--- config.mk ---
export PLATFORM = asap7
export DESIGN_NAME = serial_subtractor
export DESIGN_NICKNAME = d
export VERILOG_FILES = /design/src/rtl/serial_subtractor.sv
export SDC_FILE = /design/constraint.sdc
export NUM_CORES = 1
export LEC_CHECK = 0
export BUFFER_PORTS_ARGS = -buffer_cell BUFx2_ASAP7_75t_R
export CORE_ASPECT_RATIO = 2
export CORE_UTILIZATION = 40
export CORNER = TC
export DETAILED_ROUTE_END_ITERATION = 8
export GPL_TIMING_DRIVEN = 0
export PLACE_DENSITY = 0.61
export SYNTH_ARGS = -nofsm -noshare
export SYNTH_HDL_FRONTEND = slang
export SYNTH_SLANG_ARGS = --single-unit
--- constraint.sdc ---
# times in ps, capacitances in fF
create_clock -name clk -period 350 [get_ports clk]
set_clock_uncertainty 10 [all_clocks]
set_input_delay 17.5 -clock clk [delete_from_list [all_inputs] [get_ports clk]]
set_output_delay 17.5 -clock clk [all_outputs]
set_load 2 [all_outputs]
--- src/rtl/serial_subtractor.sv ---
// rtl/serial_subtractor.sv - bit-serial a-b subtractor with valid/ready handshakes, borrow and overflow flags
module serial_subtractor #(
  parameter int WIDTH = 8
) (
  input  logic             clk,
  input  logic             rst_n,
  input  logic             in_valid,
  output logic             in_ready,
  input  logic [WIDTH-1:0] a,
  input  logic [WIDTH-1:0] b,
  output logic             out_valid,
  input  logic             out_ready,
  output logic [WIDTH-1:0] diff,
  output logic             bout,
  output logic             ovf
);

  localparam int CW = (WIDTH < 2) ? 1 : $clog2(WIDTH);
  localparam logic [CW-1:0] LAST = CW'(WIDTH - 1);

  typedef enum logic [1:0] {IDLE, RUN, DONE} state_t;

  state_t           state, state_nxt;
  logic [WIDTH-1:0] a_sh, b_sh, res;
  logic [CW-1:0]    cnt;
  logic             br, a_msb, b_msb;

  logic             in_xfer, last_bit;
  logic             ai, bi, d, br_nxt;
  logic [WIDTH:0]   res_cat;
  logic [WIDTH-1:0] res_nxt;

  // in_ready is a registered copy of "next state is IDLE", so it stays low
  // during reset and has no path from any input.
  assign in_xfer   = in_valid & in_ready;
  assign last_bit  = (state == RUN) && (cnt == LAST);
  assign out_valid = (state == DONE);

  // Full-subtractor cell on the current LSBs; new bits enter the result at the MSB.
  assign ai      = a_sh[0];
  assign bi      = b_sh[0];
  assign d       = ai ^ bi ^ br;
  assign br_nxt  = (~ai & bi) | (~(ai ^ bi) & br);
  assign res_cat = {d, res};
  assign res_nxt = res_cat[WIDTH:1];

  // State register and registered in_ready.
  always_ff @(posedge clk or negedge rst_n) begin
    if (!rst_n) begin
      state    <= IDLE;
      in_ready <= 1'b0;
    end else begin
      state    <= state_nxt;
      in_ready <= (state_nxt == IDLE);
    end
  end

  // Next-state logic.
  always_comb begin
    state_nxt = state;
    case (state)
      IDLE:    if (in_xfer) state_nxt = RUN;
      RUN:     if (last_bit) state_nxt = DONE;
      DONE:    if (out_ready) state_nxt = IDLE;
      default: state_nxt = IDLE;
    endcase
  end

  // Operand capture, one bit per RUN cycle, and result load on the final bit;
  // result outputs are untouched outside that load so they hold after delivery.
  always_ff @(posedge clk or negedge rst_n) begin
    if (!rst_n) begin
      a_sh  <= '0;
      b_sh  <= '0;
      res   <= '0;
      cnt   <= '0;
      br    <= 1'b0;
      a_msb <= 1'b0;
      b_msb <= 1'b0;
      diff  <= '0;
      bout  <= 1'b0;
      ovf   <= 1'b0;
    end else if (state == IDLE) begin
      if (in_xfer) begin
        a_sh  <= a;
        b_sh  <= b;
        res   <= '0;
        cnt   <= '0;
        br    <= 1'b0;
        a_msb <= a[WIDTH-1];
        b_msb <= b[WIDTH-1];
      end
    end else if (state == RUN) begin
      a_sh <= a_sh >> 1;
      b_sh <= b_sh >> 1;
      res  <= res_nxt;
      br   <= br_nxt;
      cnt  <= cnt + CW'(1);
      if (last_bit) begin
        diff <= res_nxt;
        bout <= br_nxt;
        ovf  <= (a_msb ^ b_msb) & (res_nxt[WIDTH-1] ^ a_msb);
      end
    end
  end

endmodule

==> results of run 1 <==
## power groups by stage
stage               clock (mW)  combinational, mW  sequential (mW)
detailed placement           0              0.364            0.294
global placement             0              0.360            0.292
global route             0.101              0.387            0.293
floorplan                    0              0.306            0.287
finish                  0.0951              0.367            0.289
CTS                     0.0970              0.369            0.289
## final timing paths
path                              start       to  slack, ps  cells after the start
worst max-delay path            b_sh[0]      ovf         55                      5
max in group asynchronous         rst_n  b_sh[5]        296                      2
worst max register to register  b_sh[0]      ovf         55                      5
worst min-delay path              rst_n  diff[0]         -3                      2
min in group clk                   b[6]  b_sh[6]          2                      4
worst min register to register   res[7]   res[6]         44                      1
## layout by cell type (no fill, tap or decap)
cell type,netlist,final
AND2x2,5,5
AND2x4,1,1
AND3x1,5,5
AND4x1,12,12
AO21x1,25,25
AO21x2,1,1
AO22x1,1,1
AO32x1,1,1
AOI21x1,13,13
BUFx10,0,1
BUFx2,6,59
BUFx3,4,4
BUFx4,0,5
BUFx6f,2,2
BUFx8,0,1
DFFASRHQNx1,42,42
FAx1,1,1
INVx1,21,21
INVx2,1,1
INVx3,1,1
NAND2x1,25,25
NOR2x1,2,2
NOR2x2,1,1
OA211x2,1,1
OA21x2,8,8
OAI21x1,3,3
OAI22x1,7,7
OR2x2,1,1
OR3x1,3,3
OR4x1,1,1
OR4x2,1,1
TIEHIx1,1,42
## metrics by stage
stage	cell area [um2]	total power, mW	instances
global route	39.15	0.7815	387
floorplan	31.77	0.5925	237
detailed placement	36.65	0.6581	358
finish	39.15	0.7512	387
global placement	36.65	0.6520	358
CTS	38.93	0.7552	384
## per-layer routing
metal / wire (um) / vias up / part of all wire (%)
M7: 0 / - / 0
M6: 0 / 0 / 0
M5: 20 / 0 / 3.5
M4: 41 / 19 / 7.1
M3: 299 / 102 / 52
M2: 217 / 1193 / 37
M1: - / 814 / -
## cells by family (layout without fill, tap and decap cells)
group | Yosys count | in the layout
AOI/OAI and AO/OA | 60 | 60
and+or+nand+nor | 57 | 57
DFF | 42 | 42
buffers and inverters | 35 | 95
adders and majority gates | 1 | 1
other | 1 | 42
## critical path, cell delays in order (launching register included)
cell and delay (ps):
DFFASRHQNx1 68, INVx1 24, FAx1 85, OR3x1 40, OA211x2 37, AOI21x1 13
## layout make-up
cell class | count | area (um2) | share of cell area, %
timing repair buffer | 52 | 3.791 | 9.683
multi-input combinational | 118 | 11.88 | 30.35
clock buffer | 8 | 0.9623 | 2.458
buffer | 12 | 1.079 | 2.756
sequential | 42 | 15.92 | 40.67
tie | 42 | 1.837 | 4.693
tap | 90 | 2.624 | 6.704
inverter | 23 | 1.050 | 2.682
## flip-flops by register name (all words and copies together) (netlist names)
name and count:
a_sh 8, b_sh 8, diff 8, res 7, cnt 3, state 2
a_msb 1, b_msb 1, bout 1, br 1, in_ready 1, ovf 1
## synthesized netlist by cell type (all sizes together)
library cell  number
AO22               1
OA21               8
AND2               6
INV               23
BUF               12
AOI21             13
NOR2               3
AND3               5
AO21              26
NAND2             25
FA                 1
OAI21              3
OR3                3
DFFASRHQN         42
OAI22              7
AND4              12
TIEHI              1
OR2                1
AO32               1
OA211              1
OR4                2
==> impl_metrics.tcl, run 1 <==
set metrics [dict create \
    grt_pass1_vias 2068 \
    routed_wl_um 579 \
    setup.worst_path.end_class "flip-flop" \
    p_sw_mw 0.2913 \
    cts_setup_buffers 0 \
    dieArea_um2 115.7 \
    cp-start-kind "flip-flop" \
    start_util_pct 40.79 \
    avgSynthCellArea_um2 0.1529 \
    synth_xor_area_share_pct 0 \
    cts_resized 0 \
    path_clk_slew_ps 24 \
    ctsLongestPathBuffers 2 \
    final-hold-violation-count 3 \
    firstDrtPassIters 3 \
    grt_pass1_wl_um 947 \
    drc_errors 0 \
    crit_arrival_ps 324 \
    grtUsagem3_pct 13.59 \
    crit_type "flip-flop to flip-flop" \
    switching_share_pct 38.78 \
    grtUsagem4_pct 1.989 \
    worst_slack_ps 54.67 \
    pre_cts_slack_ps 49.45 \
    clock_sinks 42 \
    violations "negative hold slack" \
    post-route-period-util_pct 84.38 \
    die_height_um 14.24 \
    ir_drop_mv 3.072 \
    fin_nets 317 \
    rsz0062_at_grt "no" \
    antenna_cells 0 \
    port_buffers 31 \
    synth_warnings 1 \
    period_minus_slack_ps 295.3 \
    grt.total_usage_pct 6.521 \
    status "finished, violations left" \
    fillers 431 \
    synth-seq-cells 42 \
    seqPwrFrac_pct 38.4 \
    vias 2128 \
    powerDensity_mw_per_mm2 19190 \
    clkLatencyLatePin_ps 56 \
    die_width_um 8.121 \
    synth_compound_area_share_pct 21.21 \
    detail-route-antenna-nets 0 \
    critical_path.max_fanout 4 \
    grt_max_degree 43 \
    dpl.hpwl_um 408 \
    gp_congestion 0.4948 \
    syn_inst 196 \
    synth_top_area_share_pct 53.11 \
    drv_cap 0 \
    area_delta_synth_final_pct 30.60 \
    clockRootBuffer "BUFx4" \
    hp-class "input port to asynchronous set/reset pin" \
    synth_comb_area_leader "compound AO/OA/AOI/OAI gates" \
    drive_gt1_share_pct 31.31 \
    slew_violations 0 \
    cp.required_ps 379 \
    ys_seq_area_share_pct 53.11 \
    drt_iter0_drc 25 \
    wl_per_cell_um 1.496 \
    fmax_mhz 3386 \
    grt-busiest-layer "M2" \
    cts-buffers-inserted 5 \
    grt_remaining_overflow 0 \
    h-tree-depth 2 \
    syn_area_um2 29.98 \
    hold_buffers 18 \
    ys_types 29 \
    fin_util_pct 53.27 \
    ys_top_cells_by_area "DFFASRHQNx1 53%, AO21x1 7.3%, NAND2x1 7.3%, AOI21x1 5.1%, AND4x1 4.1%" \
    setup_viol 0 \
    ios 32 \
    internal_power_mw 0.4598 \
    rows 45 \
    core_area_um2 73.48 \
    tightest_slew_ps 183.8 \
    routed_via_density 5.499 \
    slew_headroom_pct 42.55 \
    final.setup.tns_ps 0 \
    cellLeakagePower_nw 24.34 \
    tritoncts "done" \
    clkPwrFrac_pct 12.7 \
    grt_use_m2_pct 13.69 \
    yosys.area.top_type "DFFASRHQNx1" \
    synth-simple-area-share_pct 17.75 \
    hold_ws_ps -2.742 \
    p_comb_share_pct 48.9 \
    synth_adder_area_share_pct 0.6809 \
]
Power figures use the tool's default switching activity.
==> run 2, diff against run 1 <==
==> constraint.sdc (replaced) <==
# times in ps, capacitances in fF
create_clock -name clk -period 290 [get_ports clk]
set_clock_uncertainty 10 [all_clocks]
set_input_delay 14.5 -clock clk [delete_from_list [all_inputs] [get_ports clk]]
set_output_delay 14.5 -clock clk [all_outputs]
set_load 2 [all_outputs]
==> run 2 against run 1 <==
  * The run now ends clean
  * Die area did not move
  * Clock power up 21%
  * Worst hold slack improved by 8.5 ps
  * Via count rose by 1.2%
  * Critical path type unchanged
  * Critical endpoint unchanged
  * Largest cell class unchanged
  * Highest routed layer unchanged
==> impl_metrics.tcl, run 2 (same netlist as run 1, synthesis figures left out) <==
set metrics [dict create \
    powerDensity_mw_per_mm2 23090 \
    area_delta_synth_final_pct 32.83 \
    path_depth 6 \
    cp_slowest_cell "DFFASRHQNx1" \
    wl_m2_um 222 \
    cellLeakagePower_nw 25.06 \
    ctsLongestPathBuffers 2 \
    finalPower_mw 0.9195 \
    cp.required_ps 319 \
    rows 45 \
    m4_length_um 41 \
    reg2reg_slack_ps 30 \
    post-route-period-util_pct 89.65 \
    cp_slowest_stage_delay_ps 68 \
    gp_congestion 0.4948 \
    port_buffers 31 \
    h-tree-depth 2 \
    rsz0062_at_grt "no" \
    fmax_mhz 3846 \
    cts-buffers-inserted 5 \
    drt_iter0_drc 19 \
    worst-path-buf-inv 2 \
    status "complete, no violations" \
    clkLatencyLatePin_ps 56 \
    cp-start-kind "flip-flop" \
    grt_pass1_wl_um 975 \
    path_cells "INVx1 > FAx1 > BUFx3 > NAND2x1 > OA211x2 > AOI21x1" \
    slew_headroom_pct 69.17 \
    hp-class "input port to asynchronous set/reset pin" \
    drv_cap 0 \
    dieArea_um2 115.7 \
    grt_pass1_vias 2116 \
    setup.worst_path.end_class "flip-flop" \
    ios 32 \
    firstDrtPassIters 4 \
    fin_util_pct 54.19 \
    drive_gt1_share_pct 33.33 \
    placed_cell_area_um2 36.65 \
    vias 2154 \
    clockRootBuffer "BUFx4" \
    antenna_cells 0 \
    ir_drop_mv 3.721 \
    core_area_um2 73.48 \
    grt_remaining_overflow 0 \
    wl_m3_um 305 \
    top_regs "a_sh (8), b_sh (8), diff (8)" \
    path_delay_family "flip-flops" \
    die_height_um 14.24 \
    fin_nets 326 \
    layout_commonest_cell "BUFx2" \
    wl_per_cell_um 1.487 \
    start_util_pct 40.79 \
    routed_wl_um 589 \
    path_clk_slew_ps 23 \
    drc_errors 0 \
    dpl.hpwl_um 408 \
    die_width_um 8.121 \
    final_cell_mix "67 x BUFx2, 42 x DFFASRHQNx1, 42 x TIEHIx1, 25 x NAND2x1, 25 x AO21x1" \
    grt_max_degree 23 \
    tightest_slew_ps 98.66 \
    slew_violations 0 \
    routed_via_density 5.439 \
    critical_path.max_fanout 3 \
    detail-route-antenna-nets 0 \
    rr_worst_depth 6 \
    crit_type "flip-flop to flip-flop" \
    setup_viol 0 \
    final-hold-violation-count 0 \
    clock_sinks 42 \
    cts_resized 0 \
    grt.total_usage_pct 6.691 \
    stdcell_area_um2 39.82 \
    crit_arrival_ps 289 \
    tritoncts "done" \
    period_minus_slack_ps 260.0 \
]
## run 2: layer usage
metal,GRT usage (%),part of all wire (%)
M7,0,0
M6,0,0
M5,2.647,3.2
M4,1.918,7.0
M3,13.89,52
M2,14.22,38
## run 2: path summary, 6_finish.rpt
path                            end  startpoint
max                             ovf     b_sh[0]
min                        state[0]       rst_n
max reg2reg                     ovf     b_sh[0]
min reg2reg                  res[6]      res[7]
max in group asynchronous   diff[7]       rst_n
min in group clk            b_sh[3]        b[3]
## run 2: metrics by stage
step           hold WS, ps  worst slack [ps]  setup TNS (ps)  std cells
6_report             5.729             30.02               0        396
2_1_floorplan       -16.66             17.57               0        237
5_1_grt              8.363             18.92               0        396
3_3_place_gp         33.16            -4.775          -4.775        358
3_5_place_dp         33.47            -10.55          -10.55        358
4_1_cts              5.797             26.50               0        396
## run 2: worst reg2reg max path: stages, from the launching register on
cell         delay, ps
DFFASRHQNx1         68
INVx1               21
FAx1                58
BUFx3               30
NAND2x1              9
OA211x2             33
AOI21x1             14
## run 2: cell type report
class,instances,area (um2)
plain buffers,12,1.079
clock buffers,8,0.9623
fillers,431,33.67
inverters,23,1.050
multi-input cells,118,11.88
flip-flops and latches,42,15.92
well taps,90,2.624
tie cells,42,1.837
repair buffers,61,4.461
## run 2: timing repair
action                                  CTS  global route
endpoints found under the hold margin    62             0
setup buffers                             1             0
endpoints found under the setup margin    1             0
hold buffers                             29             0
## run 2: power by group
group	switching (mW)	internal, mW
sequential	0.0598	0.289
clock	0.0545	0.0605
combinational	0.240	0.216
==> run 3, diff against run 2 <==
--- a/config.mk
+++ b/config.mk
@@ -5,13 +5,15 @@
 export SDC_FILE = /design/constraint.sdc
 export NUM_CORES = 1
 export LEC_CHECK = 0
+export ABC_AREA = 1
 export BUFFER_PORTS_ARGS = -buffer_cell BUFx2_ASAP7_75t_R
 export CORE_ASPECT_RATIO = 2
+export CORE_MARGIN = 1.2
 export CORE_UTILIZATION = 40
 export CORNER = TC
 export DETAILED_ROUTE_END_ITERATION = 8
 export GPL_TIMING_DRIVEN = 0
-export PLACE_DENSITY = 0.61
+export PLACE_DENSITY = 0.6
 export SYNTH_ARGS = -nofsm -noshare
 export SYNTH_HDL_FRONTEND = slang
 export SYNTH_SLANG_ARGS = --single-unit
==> run 3 against run 2 <==
  * Power increased by 2.1%
  * Synthesized cell count increased by 18%
  * First-iteration DRC count increased by 47%
  * Largest cell class unchanged
  * Critical path type unchanged
==> impl_metrics.tcl, run 3 <==
set metrics [dict create \
    drc_errors 0 \
    grt_max_degree 25 \
    cts_resized 0 \
    start_util_pct 41.13 \
    yosys.cell_count.top_type "OAI21x1" \
    wl_per_cell_um 1.333 \
    cts-buffers-inserted 5 \
    routed_wl_um 605 \
    ys_seq_area_share_pct 47.87 \
    setup_viol 0 \
    cellLeakagePower_nw 27.47 \
    tightest_slew_ps 115.9 \
    ctsLongestPathBuffers 2 \
    gp_congestion 0.4921 \
    drive_gt1_share_pct 29.44 \
    synth-main-ff-cell "DFFASRHQNx1" \
    drv_cap 0 \
    ys_types 21 \
    routed_via_density 5.046 \
    crit_type "flip-flop to flip-flop" \
    clockRootBuffer "BUFx4" \
    holdPathStages 5 \
    port_buffers 31 \
    ios 32 \
    tritoncts "done" \
    r2r-start "state[0]" \
    fmax_mhz 3617 \
    synth_top_area_share_pct 47.87 \
    reg2reg_slack_ps 14 \
    slew_headroom_pct 63.78 \
    async_reset_ff_share_pct 100.0 \
    ir_drop_mv 3.224 \
    setup.worst_path.end_class "flip-flop" \
    synth_top_cells_by_count "52 x OAI21x1, 48 x NAND2x1, 42 x DFFASRHQNx1, 42 x INVx1, 10 x OAI22x1" \
    path_clk_slew_ps 23 \
    fin_nets 381 \
    worst-path-buf-inv 2 \
    layout_commonest_cell "BUFx2" \
    vias 2291 \
    grt_pass1_vias 2320 \
    grt.total_usage_pct 6.060 \
    yosys.area.top_type "DFFASRHQNx1" \
    r2r_end "b_sh[4]" \
    top_regs "a_sh (8), b_sh (8), diff (8)" \
    path_delay_family "flip-flops" \
    cp_slowest_stage_delay_ps 84 \
    clkLatencyLatePin_ps 57 \
    dpl.hpwl_um 435.4 \
    critical_path.max_fanout 10 \
    avgSynthCellArea_um2 0.1433 \
    clock_sinks 42 \
    dieArea_um2 135.3 \
    die_height_um 15.29 \
    status "complete, no violations" \
    syn_inst 232 \
    stdcell_area_um2 44.54 \
    cp.required_ps 319 \
    core_area_um2 80.86 \
    cp-start-kind "flip-flop" \
    path_cells "INVx2 > AOI21x1 > BUFx3 > OAI21x1 > OAI21x1" \
    h-tree-depth 2 \
    path_depth 5 \
    detail-route-antenna-nets 0 \
    ys_top_cells_by_area "DFFASRHQNx1 48%, OAI21x1 18%, NAND2x1 13%, INVx1 5.5%, OAI22x1 4.4%" \
    hold_path_end "a_sh[4]" \
    powerDensity_mw_per_mm2 21080 \
    synth_warnings 1 \
    rows 47 \
    hold_start "a[4]" \
    rsz0062_at_grt "no" \
    grt_pass1_wl_um 1037 \
    rr_worst_depth 5 \
    antenna_cells 0 \
    final-hold-violation-count 0 \
    placed_cell_area_um2 40.05 \
    post-route-period-util_pct 95.33 \
    crit_path_start "state[0]" \
    hp-class "input port to flip-flop" \
    final.setup.tns_ps 0 \
    area_delta_synth_final_pct 33.93 \
    final_cell_mix "86 x BUFx2, 52 x OAI21x1, 48 x NAND2x1" \
    firstDrtPassIters 2 \
    syn_area_um2 33.26 \
    grt_remaining_overflow 0 \
    slew_violations 0 \
    period_minus_slack_ps 276.5 \
    cp_slowest_cell "DFFASRHQNx1" \
    die_width_um 8.847 \
    drt_iter0_drc 28 \
    crit_arrival_ps 305 \
    crit_path_frequent_cell "OAI21x1" \
    synth-seq-cells 42 \
]
-- run 3: cell types whose count changed in the layout (fill, tap and decap cells not counted), sizes merged, moves of 11 or more --
cell,before,now
NAND2,25,48
AO21,26,2
OAI21,3,52
INV,23,46
AOI21,13,2
AND4,12,0
BUF,81,98
-- run 3: area by class of cell --
type	count	area, um2
fillers	470	36.32
inverters	46	2.143
repair buffers	80	5.832
plain buffers	11	0.8748
clock buffers	7	0.9185
well taps	94	2.741
multi-input cells	132	14.27
flip-flops and latches	42	15.92
tie cells	42	1.837
-- run 3: cell families (layout without fill, tap and decap cells) --
kind of cell | count (synthesis) | count (layout) | synth area share [%]
buffers and inverters | 57 | 144 | 9.075
AND/OR/NAND/NOR | 63 | 63 | 17.54
XOR/XNOR | 1 | 1 | 0.4822
adder cells (fa/ha/maj) | 1 | 1 | 0.6138
AO/OA/AOI/OAI | 67 | 67 | 24.29
flip-flops | 42 | 42 | 47.87
other | 1 | 42 | 0.1315
-- run 3: worst register-to-register path, stage by stage, from the launching register on --
cell         delay [ps]
DFFASRHQNx1          84
INVx2                27
AOI21x1              58
BUFx3                51
OAI21x1              19
OAI21x1              10
-- run 3: repair_timing --
item,CTS,global route
hold buffers,47,2
hold endpoints to repair,61,2
setup buffers,0,0
-- run 3: power by group --
part	leakage, nW	switching [mW]	internal, mW
combinational	19.3	0.306	0.195
sequential	6.94	0.0546	0.268
clock	1.21	0.0547	0.0601
-- run 3: worst max-delay path by stage --
stage          slack [ps]       to
2_1_floorplan          37   cnt[2]
3_3_place_gp           14  b_sh[3]
3_5_place_dp           13  b_sh[4]
4_1_cts                15  b_sh[4]
5_1_grt                 6       br
6_report               14  b_sh[4]
-- run 3: stage by stage --
stage          instances  hold slack [ps]  power [mW]  util [%]  worst slack, ps
2_1_floorplan        273           -16.66      0.7273         -            37.31
3_3_place_gp         398            30.56      0.7967     49.53            13.78
3_5_place_dp         398            30.99      0.8007     49.53            12.57
4_1_cts              452          0.08508      0.9463     54.90            14.74
5_1_grt              454           0.5071      0.9827     55.08            5.916
6_report             454            1.857      0.9390     55.08            13.54
-- run 3: routing by layer --
layer	share of wire, %	wire [um]	vias up	global-route usage, %
M1	-	-	930	-
M2	33	201	1272	10.79
M3	59	355	67	14.32
M4	5.0	30	22	1.739
M5	3.0	18	0	2.206
M6	0	0	0	0
M7	0	0	-	0
